`src/rtl/alu_share_arbiter.sv`:
```
// alu_share_arbiter: round-robin share of one 63-bit add/sub ALU across NREQ requesters; ALU_STATS_EN adds op/stall counters.
// Latency accept->rsp_valid is 2 cycles; a stalled response holds, then the issue stage fills, then req_ready drops to 0.
module alu_share_arbiter #(
  parameter int NREQ = 4,
  parameter int IDW  = 2
) (
  input  logic                 clk,
  input  logic                 rst_n,
  input  logic [NREQ-1:0]      req_valid,
  output logic [NREQ-1:0]      req_ready,
  input  logic [NREQ*63-1:0]   req_a,
  input  logic [NREQ*63-1:0]   req_b,
  input  logic [NREQ*4-1:0]    req_op,
  output logic [62:0]          alu_a,
  output logic [62:0]          alu_b,
  output logic [3:0]           alu_opcode,
  input  logic [63:0]          alu_result,
  output logic                 rsp_valid,
  input  logic                 rsp_ready,
  output logic [IDW-1:0]       rsp_id,
  output logic [63:0]          rsp_data
`ifdef ALU_STATS_EN
  ,
  input  logic                 stat_clr,
  output logic [31:0]          stat_ops,
  output logic [31:0]          stat_stall
`endif
);

  typedef struct packed {
    logic [62:0]    a;
    logic [62:0]    b;
    logic [3:0]     op;
    logic [IDW-1:0] id;
  } hdr_t;

  logic           res_free;
  logic           issue_free;
  logic           accept;
  logic           grant_found;
  logic [IDW-1:0] grant_idx;
  hdr_t           grant_hdr;

  hdr_t           issue_q, issue_d;
  logic           issue_v_q, issue_v_d;
  logic [IDW-1:0] rr_ptr_q, rr_ptr_d;
  logic           rsp_valid_q, rsp_valid_d;
  logic [IDW-1:0] rsp_id_q, rsp_id_d;
  logic [63:0]    rsp_data_q, rsp_data_d;

  assign res_free   = !rsp_valid_q || rsp_ready;
  assign issue_free = !issue_v_q || res_free;

  // Two passes give the wrap-around search: indices at/above rr_ptr first, then below it.
  always_comb begin
    grant_found = 1'b0;
    grant_idx   = '0;
    for (int i = 0; i < NREQ; i++) begin
      if (!grant_found && req_valid[i] && (IDW'(i) >= rr_ptr_q)) begin
        grant_found = 1'b1;
        grant_idx   = IDW'(i);
      end
    end
    for (int i = 0; i < NREQ; i++) begin
      if (!grant_found && req_valid[i] && (IDW'(i) < rr_ptr_q)) begin
        grant_found = 1'b1;
        grant_idx   = IDW'(i);
      end
    end
  end

  always_comb begin
    req_ready = '0;
    for (int i = 0; i < NREQ; i++) begin
      req_ready[i] = rst_n && issue_free && grant_found && (grant_idx == IDW'(i));
    end
  end

  assign accept = |(req_valid & req_ready);

  always_comb begin
    grant_hdr = '0;
    for (int i = 0; i < NREQ; i++) begin
      if (grant_idx == IDW'(i)) begin
        grant_hdr.a  = req_a[63*i +: 63];
        grant_hdr.b  = req_b[63*i +: 63];
        grant_hdr.op = req_op[4*i +: 4];
        grant_hdr.id = IDW'(i);
      end
    end
  end

  always_comb begin
    rr_ptr_d = rr_ptr_q;
    if (accept) begin
      rr_ptr_d = (grant_idx == IDW'(NREQ - 1)) ? '0 : grant_idx + IDW'(1);
    end
  end

  always_comb begin
    issue_d   = issue_q;
    issue_v_d = issue_v_q;
    if (accept) begin
      issue_d   = grant_hdr;
      issue_v_d = 1'b1;
    end else if (issue_free) begin
      issue_v_d = 1'b0;
    end
  end

  always_comb begin
    rsp_valid_d = rsp_valid_q;
    rsp_id_d    = rsp_id_q;
    rsp_data_d  = rsp_data_q;
    if (issue_v_q && res_free) begin
      rsp_valid_d = 1'b1;
      rsp_id_d    = issue_q.id;
      rsp_data_d  = alu_result;
    end else if (rsp_ready) begin
      rsp_valid_d = 1'b0;
    end
  end

  always_ff @(posedge clk or negedge rst_n) begin
    if (!rst_n) begin
      issue_q     <= '0;
      issue_v_q   <= 1'b0;
      rr_ptr_q    <= '0;
      rsp_valid_q <= 1'b0;
      rsp_id_q    <= '0;
      rsp_data_q  <= '0;
    end else begin
      issue_q     <= issue_d;
      issue_v_q   <= issue_v_d;
      rr_ptr_q    <= rr_ptr_d;
      rsp_valid_q <= rsp_valid_d;
      rsp_id_q    <= rsp_id_d;
      rsp_data_q  <= rsp_data_d;
    end
  end

  assign alu_a      = issue_q.a;
  assign alu_b      = issue_q.b;
  assign alu_opcode = issue_q.op;
  assign rsp_valid  = rsp_valid_q;
  assign rsp_id     = rsp_id_q;
  assign rsp_data   = rsp_data_q;

`ifdef ALU_STATS_EN
  logic [31:0] stat_ops_q, stat_ops_d;
  logic [31:0] stat_stall_q, stat_stall_d;

  always_comb begin
    stat_ops_d   = stat_ops_q;
    stat_stall_d = stat_stall_q;
    if (stat_clr) begin
      stat_ops_d   = '0;
      stat_stall_d = '0;
    end else begin
      if (rsp_valid_q && rsp_ready) stat_ops_d = stat_ops_q + 32'd1;
      if ((|req_valid) && !accept) stat_stall_d = stat_stall_q + 32'd1;
    end
  end

  always_ff @(posedge clk or negedge rst_n) begin
    if (!rst_n) begin
      stat_ops_q   <= '0;
      stat_stall_q <= '0;
    end else begin
      stat_ops_q   <= stat_ops_d;
      stat_stall_q <= stat_stall_d;
    end
  end

  assign stat_ops   = stat_ops_q;
  assign stat_stall = stat_stall_q;
`endif

endmodule

```
`config.mk`:
```
export PLATFORM = ihp-sg13g2
export DESIGN_NAME = alu_share_arbiter
export DESIGN_NICKNAME = d
export VERILOG_FILES = /design/src/rtl/alu_share_arbiter.sv
export SDC_FILE = /design/constraint.sdc
export NUM_CORES = 1
export LEC_CHECK = 0
export BUFFER_PORTS_ARGS = -buffer_cell sg13g2_buf_2
export CORE_AREA = 20 20 254 257
export CTS_CLUSTER_SIZE = 8
export DETAILED_ROUTE_END_ITERATION = 10
export DIE_AREA = 0 0 274 277
export PLACE_DENSITY = 0.71
export RECOVER_POWER = 25
export SYNTH_ARGS = -nofsm -noshare
export SYNTH_HDL_FRONTEND = slang
export SYNTH_SLANG_ARGS = --single-unit
export TNS_END_PERCENT = 10
```
`constraint.sdc`:
```
create_clock -name clk -period 1.6 [get_ports clk]
set_clock_uncertainty 0.15 [all_clocks]
set_input_delay 0.32 -clock clk [delete_from_list [all_inputs] [get_ports clk]]
set_output_delay 0.32 -clock clk [all_outputs]
set_load 0.05 [all_outputs]
```
; Word level (Yosys, flattened, before mapping)
; Index checks and enable logic that the tools add are counted.
[totals]
word_cells = 75
in_bits = 591
register_bits = 202
[classes]
n_lt_le_gt_ge = 6
reduce_logical = 33
n_eq_ne = 3
muxes = 22
add_sub_neg = 1
bitwise = 1
[ops]
columns = cell, n
row1 = $mux 132, 4
row2 = $logic_and 1x1->1, 19
row3 = $mux 1, 12
row4 = $mux 2, 6
row5 = $logic_not 1->1, 8
row6 = $and 4x4->4, 1
row7 = $eq 2x2->1 const B, 2
row8 = $ge 1x2->1 const A, 2
row9 = $lt 1x2->1 const A, 2
row10 = $reduce_bool 2->1, 2
row11 = $reduce_or 4->1, 1
row12 = $add 2x1->2 const B, 1
row13 = $eq 2x1->1 const B, 1
row14 = $ge 2x2->1 const A, 1
row15 = $logic_not 2->1, 1
row16 = $logic_or 1x1->1, 2
row17 = $lt 2x2->1 const A, 1

; Longest topological paths before layout
; Gate-level depths: netlist of the first run.
[logic_depth]
ltp_word = 31
depth_mapped = 8

; Worst setup path after synthesis of the first run
; OpenSTA, ideal clock, no wires.
[synth_timing]
path_kind = input to output
from = input port req_valid[0]
to = output port req_ready[0]
arrival_time_ns = 1.539
path_slack_ns = -0.409
t_required_ns = 1.130
path_stages = 6
path_cell_list = or4_1 -> nand3_1 -> buf_8 -> buf_2 -> buf_2 -> nor4_1
[synth_via]
elab_chain_cells = 27
word_cells_on_any_way = 34
[synth_lines]
columns = element, line
row1 = start: declaration, 9  ; input logic [NREQ-1:0] req_valid,
row2 = $logic_and 1x1->1, 59  ; if (!grant_found && req_valid[i] && (IDW'(i) >= rr_ptr_q)) begin
row3 = $mux 1, 59
row4 = $logic_not 1->1, 59
row5 = $logic_and 1x1->1 (2 in series), 59
row6 = $mux 1, 59
row7 = $logic_not 1->1, 59
row8 = $logic_and 1x1->1 (2 in series), 59
row9 = $mux 1, 59
row10 = [7 not listed], n/a
row11 = $logic_not 1->1, 65  ; if (!grant_found && req_valid[i] && (IDW'(i) < rr_ptr_q)) begin
row12 = $logic_and 1x1->1 (2 in series), 65
row13 = $mux 1, 65
row14 = $logic_not 1->1, 65
row15 = $logic_and 1x1->1 (2 in series), 65
row16 = $mux 2 / $mux 1 (equally long branches), 65
row17 = $logic_not 2->1 / $logic_and 1x1->1 (equally long branches), 75  ; req_ready[i] = rst_n && issue_free && grant_found && (grant_idx == IDW'(i));
row18 = $logic_and 1x1->1 (*), 75
row19 = end: declaration, 10  ; output logic [NREQ-1:0] req_ready,
; Every way passes the cells marked *; elsewhere a longest branch is shown, timed or not.

; Final worst setup path of the first run
[layout_timing]
from = register rr_ptr_q[1]
to = output port req_ready[0]
[layout_via]
elab_chain_cells = 28
word_cells_on_any_way = 40
[layout_lines]
columns = element, line
row1 = start: declaration, 46  ; logic [IDW-1:0] rr_ptr_q, rr_ptr_d;
row2 = start signal: assignment, 135  ; rr_ptr_q <= rr_ptr_d;
row3 = $ge 1x2->1, 59
row4 = $logic_and 1x1->1, 59
row5 = $mux 1, 59
row6 = $logic_not 1->1, 59
row7 = $logic_and 1x1->1 (2 in series), 59
row8 = $mux 1, 59
row9 = $logic_not 1->1, 59
row10 = $logic_and 1x1->1 (2 in series), 59
row11 = [8 not listed], n/a
row12 = $logic_not 1->1, 65
row13 = $logic_and 1x1->1 (2 in series), 65
row14 = $mux 1, 65
row15 = $logic_not 1->1, 65
row16 = $logic_and 1x1->1 (2 in series), 65
row17 = $mux 2 / $mux 1 (equally long branches), 65
row18 = $logic_not 2->1 / $logic_and 1x1->1 (equally long branches), 75
row19 = $logic_and 1x1->1 (*), 75
; Marked as above.

==> results.sh, run 1 <==
export IMPL_worst_slew_pin_transition_ps=290
export IMPL_path_buf_inv=3
export IMPL_outcome="finished with violations"
export IMPL_startpoint_type="flop"
export IMPL_power_net_switching_uw=6580
export IMPL_via_per_inst=6.28
export IMPL_cp_slowest_stage_delay_ps=210
export IMPL_max_freq_ghz=0.584
export IMPL_finalMaxSlewViolations=0
export IMPL_crit_slowest_cell="dfrbpq_2"
export IMPL_first_iter_violations=1021
export IMPL_post_synth_top_area_cell="dfrbpq_1"
export IMPL_area_growth_pct=50.2
export IMPL_boundaryPins=792
export IMPL_synth_area_leaders="dfrbpq_1 48%, a221oi_1 9.2%, a21o_1 8.1%"
export IMPL_syn_inst=1204
export IMPL_clk_latency_ps=310
export IMPL_setup_slack_ps=-113
export IMPL_firstDrtPassIters=5
export IMPL_numCtsBuffers=31
export IMPL_synthesis_area_um2=20800
export IMPL_rsz0062_at_grt="true"
export IMPL_use_metal3=0.233
export IMPL_cts_tree="done"
export IMPL_leakage_uw=1.70
export IMPL_synth_nets=1795
export IMPL_grt_pass1_vias=13593
export IMPL_seq_area_um2=9900
export IMPL_hpwl_um=70000
export IMPL_power_density_nw_per_um2=663
export IMPL_dp_slack_ps=-404
export IMPL_overflow=0
export IMPL_placedCellCount=2053
export IMPL_clkPwrFrac=0.212
export IMPL_yosysTopAreaCellShare=0.477
export IMPL_grt_pass1_wl_um=113000
export IMPL_drv_fanout=0
export IMPL_p_int_uw=14100
export IMPL_dieArea_um2=75900
export IMPL_nets=2708
export IMPL_synth_area_per_cell_um2=17.2
export IMPL_critPathKind="flop to output port"
export IMPL_worstPathArrival_ps=1240
export IMPL_place_congestion=0.673
export IMPL_diodes=0
export IMPL_port_buffer_count=791
export IMPL_grt_usage=0.134
export IMPL_fillers=2839
export IMPL_use_metal4=0.00216
export IMPL_clockBufferDepth=3
export IMPL_period_needed_ps=1710
export IMPL_routedWlPerCell_um=38.8
export IMPL_route_antenna_remaining_nets=0
export IMPL_die_w_um=274
export IMPL_gr_usage_metal2=0.309
export IMPL_crit_path_end_kind="output port"
export IMPL_tap_cells=0
export IMPL_core_um2=53900
export IMPL_dieHeight_um=277
export IMPL_p_total_uw=20700
export IMPL_clk_pin_slew_ps=30
export IMPL_grt_max_degree=9
export IMPL_min_period_over_period=1.07
export IMPL_worstPathRequired_ps=1130
export IMPL_drc=0
export IMPL_multi_input_area_um2=7720
export IMPL_layout_cells_non_filler=2118
export IMPL_violations="negative setup slack"
export IMPL_clkSinkCount=202
export IMPL_critPathTopFamily="buffers and inverters"
export IMPL_initial_core_util=0.385
export IMPL_rows=61
export IMPL_busiest_layer="Metal2"
export IMPL_setup_viol=8
export IMPL_max_cap_violations=0
export IMPL_ir_worst_vdd_v=0.0135
export IMPL_drt_total_wl_um=82300
export IMPL_ys_ff_latch=202
export IMPL_ys_warn_count=1
export IMPL_p_sw_frac=0.318
export IMPL_crit_top_cell="buf_8"
export IMPL_path_cells="a21o_1 > a221oi_1 > buf_4 > buf_8 > nor4_2 > buf_8"
export IMPL_clockRootBuffer="buf_8"
export IMPL_num_vias=13301
export IMPL_comb_power_share=0.361
export IMPL_hold_viol_final=0
export IMPL_grt_antenna_before_repair=0
export IMPL_worstHoldPathType="input pin to flop"
export IMPL_power_frac_seq=0.427
export IMPL_hold_buffers=0
export IMPL_max_slew_margin_rel=0.884
export IMPL_synth_ff_type="dfrbpq_1"
export IMPL_ys_types=24
export IMPL_crit_fanout=5
export IMPL_yosysSeqAreaShare=0.477
export IMPL_ctsHtreeMaxLevel=2
export IMPL_drive_above_1_share=0.474
cells by family after synthesis:
logic type,after synthesis,share of synthesized area
buf+inv,378,0.153
mux,65,0.0568
compound gates,403,0.245
flops,202,0.477
simple gates,156,0.0679
synthesized netlist by cell type, types with 7 or more instances:
library cell  instances
mux2_1               65
a21o_1              133
buf_4                22
dfrbpq_1            202
inv_1               135
a221oi_1            132
buf_2                51
buf_8                22
buf_1               146
nand2_1               7
a22oi_1             131
nand3_1             132
sequential cells by signal (all words and copies together) (netlist names):
signal and cells:
rsp_valid 1, alu_a 63, issue_v_q 1, rr_ptr_q 2
rsp_data 64, alu_b 63, rsp_id 2, alu_opcode 4
issue_q 2
per-layer routing:
metal	wire, µm	vias to the layer above	part of all wire
Metal5	7	-	0.000085
Metal4	3610	2	0.044
Metal3	39800	520	0.48
Metal2	38900	6469	0.47
Metal1	-	6310	-
layout by cell type (no fill, tap or decap):
cell type,netlist,routed
nand2_2,0,1
a21oi_1,3,2
nor2b_2,0,3
buf_2,51,855
or2_1,2,2
nor2_1,2,1
nand3b_1,1,1
inv_1,135,133
inv_2,0,2
or4_1,1,1
buf_1,146,165
mux2_1,65,65
a221oi_1,132,132
buf_16,2,38
dfrbpq_1,202,201
a22oi_1,131,131
nor3_1,1,1
a21oi_2,0,1
and2_2,0,1
buf_8,22,78
nor2_2,0,1
nor4_2,0,1
nand2_1,7,6
nand2b_1,4,4
nand3_1,132,132
a21o_1,133,132
buf_4,22,21
a21o_2,0,1
nor2b_1,4,1
dfrbpq_2,0,1
o21ai_1,4,4
per-stage QoR:
stage | hold WS, ps | setup TNS (ps) | cell area (µm²) | util
after global placement | 121 | -25770 | 28800 | 0.534
after floorplan | 112 | -342 | 20800 | -
after CTS | 10.6 | -1390 | 30700 | 0.570
final | 32.2 | -385 | 31200 | 0.578
after global routing | 3.69 | -6580 | 31200 | 0.578
after detailed placement | 130 | -32730 | 28800 | 0.535
layout make-up:
class | count | share of cell area
clock buffer | 34 | 0.0460
inverter | 135 | 0.0237
sequential | 202 | 0.317
multi-input combinational | 624 | 0.248
timing repair buffer | 1123 | 0.365
power by group through the flow:
stage / Clock, µW / Combinational (µW) / Sequential, µW
global route: 4570 / 7850 / 8930
detailed placement: 0 / 7090 / 8860
floorplan: 0 / 4140 / 9220
global placement: 0 / 7000 / 8850
finish: 4380 / 7470 / 8840
CTS: 4390 / 7240 / 8830
repair_timing:
item                                   in CTS  in global routing
pin swaps                                  13                 70
endpoints found under the hold margin       0                  0
setup endpoints to repair                 109                136
setup buffers                              30                  6
gates resized for setup                    39                 65
worst reg2reg max path, stage delays in order, from the launching register on:
cell and delay, ps:
dfrbpq_2 200, buf_2 90, nor2b_2 60, o21ai_1 90, and2_2 110, buf_4 80
buf_8 70, buf_8 80, buf_16 80, buf_8 90, buf_2 100, a221oi_1 200
a22oi_1 110
final timing paths:
check,start,to,slack (ps),depth (start not counted)
worst max-delay path,rr_ptr_q[1]$_DFFE_PN0P_,req_ready[0],-110,6
worst min-delay path,req_a[18],alu_a[18]$_DFFE_PN0P_,30,3
worst max register to register,rr_ptr_q[1]$_DFFE_PN0P_,alu_a[48]$_DFFE_PN0P_,-40,12
worst min register to register,issue_q[1]$_DFFE_PN0P_,issue_q[1]$_DFFE_PN0P_,140,2
max in group asynchronous,rst_n,alu_a[9]$_DFFE_PN0P_,260,5
min in group asynchronous,rst_n,alu_b[21]$_DFFE_PN0P_,270,2
Note: power is estimated with default switching activity, not from simulation.
==> run 2: changes to the inputs <==
--- a/config.mk
+++ b/config.mk
@@ -6,11 +6,11 @@
 export NUM_CORES = 1
 export LEC_CHECK = 0
 export BUFFER_PORTS_ARGS = -buffer_cell sg13g2_buf_2
-export CORE_AREA = 20 20 254 257
+export CORE_AREA = 20 20 253 256
 export CTS_CLUSTER_SIZE = 8
 export DETAILED_ROUTE_END_ITERATION = 10
-export DIE_AREA = 0 0 274 277
-export PLACE_DENSITY = 0.71
+export DIE_AREA = 0 0 273 276
+export PLACE_DENSITY = 0.74
 export RECOVER_POWER = 25
 export SYNTH_ARGS = -nofsm -noshare
 export SYNTH_HDL_FRONTEND = slang
==> constraint.sdc (replaced) <==
create_clock -name clk -period 1.4 [get_ports clk]
set_clock_uncertainty 0.15 [all_clocks]
set_input_delay 0.28 -clock clk [delete_from_list [all_inputs] [get_ports clk]]
set_output_delay 0.28 -clock clk [all_outputs]
set_load 0.05 [all_outputs]
==> results.sh, run 2 (same netlist as run 1, synthesis figures left out) <==
export IMPL_outcome="finished with violations"
export IMPL_violations="negative setup slack"
export IMPL_dieHeight_um=276
export IMPL_worstHoldPathType="input pin to flop"
export IMPL_clk_latency_ps=310
export IMPL_die_w_um=273
export IMPL_boundaryPins=792
export IMPL_ir_worst_vdd_v=0.0140
export IMPL_tap_cells=0
export IMPL_first_iter_violations=1181
export IMPL_rsz0062_at_grt="true"
export IMPL_max_slew_margin_rel=0.891
export IMPL_reg2reg_from="rr_ptr_q[1]$_DFFE_PN0P_"
export IMPL_core_um2=53700
export IMPL_max_cap_violations=0
export IMPL_hold_viol_final=0
export IMPL_period_needed_ps=1660
export IMPL_crit_fanout=5
export IMPL_min_period_over_period=1.19
export IMPL_gr_usage_metal2=0.356
export IMPL_drc=0
export IMPL_worst_slew_pin_transition_ps=273
export IMPL_holdPathStages=2
export IMPL_via_per_inst=6.47
export IMPL_route_antenna_remaining_nets=0
export IMPL_hpwl_um=69500
export IMPL_firstDrtPassIters=5
export IMPL_max_freq_ghz=0.601
export IMPL_nets=2858
export IMPL_port_buffer_count=791
export IMPL_grt_antenna_before_repair=1
export IMPL_hold_path_startpoint="alu_result[25]"
export IMPL_whs_ps=20.6
export IMPL_clkSinkCount=202
export IMPL_r2r_end="alu_a[20]$_DFFE_PN0P_"
export IMPL_use_metal3=0.236
export IMPL_grt_pass1_vias=14574
export IMPL_overflow=0
export IMPL_worstPathArrival_ps=1230
export IMPL_use_metal4=0.00952
export IMPL_drt_total_wl_um=89800
export IMPL_final_common_cell="buf_2"
export IMPL_whs_endpoint="rsp_data[25]$_DFFE_PN0P_"
export IMPL_worstPathRequired_ps=970
export IMPL_num_vias=14670
export IMPL_grt_usage=0.148
export IMPL_leakage_uw=1.62
export IMPL_initial_core_util=0.387
export IMPL_cts_tree="done"
export IMPL_fin_util=0.630
export IMPL_place_congestion=0.680
export IMPL_fillers=2473
export IMPL_largest_reg_flops=64
export IMPL_ff2ff_path_depth=11
export IMPL_routedWlPerCell_um=39.6
export IMPL_rows=61
export IMPL_critPathKind="flop to output port"
export IMPL_setup_viol=140
export IMPL_clk_pin_slew_ps=30
export IMPL_drive_above_1_share=0.446
export IMPL_clockRootBuffer="buf_8"
export IMPL_diodes=0
export IMPL_numCtsBuffers=31
export IMPL_ctsHtreeMaxLevel=2
export IMPL_clockBufferDepth=3
export IMPL_busiest_layer="Metal2"
export IMPL_r2r_slack_ps=-180
export IMPL_crit_path_end_kind="output port"
export IMPL_finalMaxSlewViolations=0
export IMPL_area_growth_pct=62.8
export IMPL_setup_slack_ps=-264
export IMPL_dieArea_um2=75300
export IMPL_startpoint_type="flop"
export IMPL_grt_max_degree=9
export IMPL_power_density_nw_per_um2=720
export IMPL_layout_common_cells="845 x buf_2, 199 x dfrbpq_1, 156 x dlygate4sd3_1, 152 x buf_1"
export IMPL_drv_fanout=0
export IMPL_grt_pass1_wl_um=124000
==> run 2: what timing repair did <==
action / in CTS / in global routing
resized for setup: 29 / 55
setup buffers: 14 / 5
hold buffers: 151 / 5
endpoints found under the hold margin: 151 / 5
cloned: 0 / 0
setup endpoints to repair: 135 / 136
pin swaps: 29 / 125
==> run 2: power breakdown <==
part	internal, µW	switching, µW	total [µW]
combinational	3710	5450	9160
sequential	9570	577	10100
clock	3250	1780	5030
total	16500	7810	24300
==> run 2: worst max-delay path, cell delays in order, from the launching register on <==
cell and delay (ps):
dfrbpq_2 210, nor2b_1 70, o21ai_1 90, and2_2 120, buf_8 80, buf_8 70
nor4_2 160, buf_8 130
==> run 2: layout make-up <==
class,instances,area (µm²),area share
inverters,135,738,0.0218
multi-input cells,624,7720,0.228
repair buffers,1273,14000,0.415
flip-flops and latches,202,9900,0.293
clock buffers,34,1430,0.0424
==> run 2: layer usage <==
| metal | routed length [µm] | up-vias | part of all wire |
|---|---|---|---|
| Metal1 | - | 6622 | - |
| Metal2 | 42600 | 7098 | 0.47 |
| Metal3 | 40700 | 932 | 0.45 |
| Metal4 | 6450 | 18 | 0.072 |
| Metal5 | 152 | - | 0.0017 |
==> run 2: through the flow <==
stage	setup WS, ps	total power (µW)	cells	instance area (µm²)	TNS (ps)
after floorplan	-207	15300	1204	20800	-495
after global placement	-354	18200	2056	29100	-36660
after detailed placement	-491	18400	2059	29100	-42170
after CTS	-277	23900	2258	33300	-21280
after global routing	-319	25100	2268	33800	-22240
final	-264	24300	2268	33800	-11020
==> run 2: worst max path at each step <==
stage	from	end	slack (ps)	cells after the start
final	rr_ptr_q[1]$_DFFE_PN0P_	req_ready[0]	-260	7
after global routing	rr_ptr_q[1]$_DFFE_PN0P_	req_ready[0]	-320	6
after CTS	rr_ptr_q[1]$_DFFE_PN0P_	req_ready[0]	-280	7
after detailed placement	req_valid[3]	alu_b[52]$_DFFE_PN0P_	-490	12
after global placement	req_valid[3]	alu_b[21]$_DFFE_PN0P_	-350	10
after floorplan	req_valid[0]	req_ready[0]	-210	7
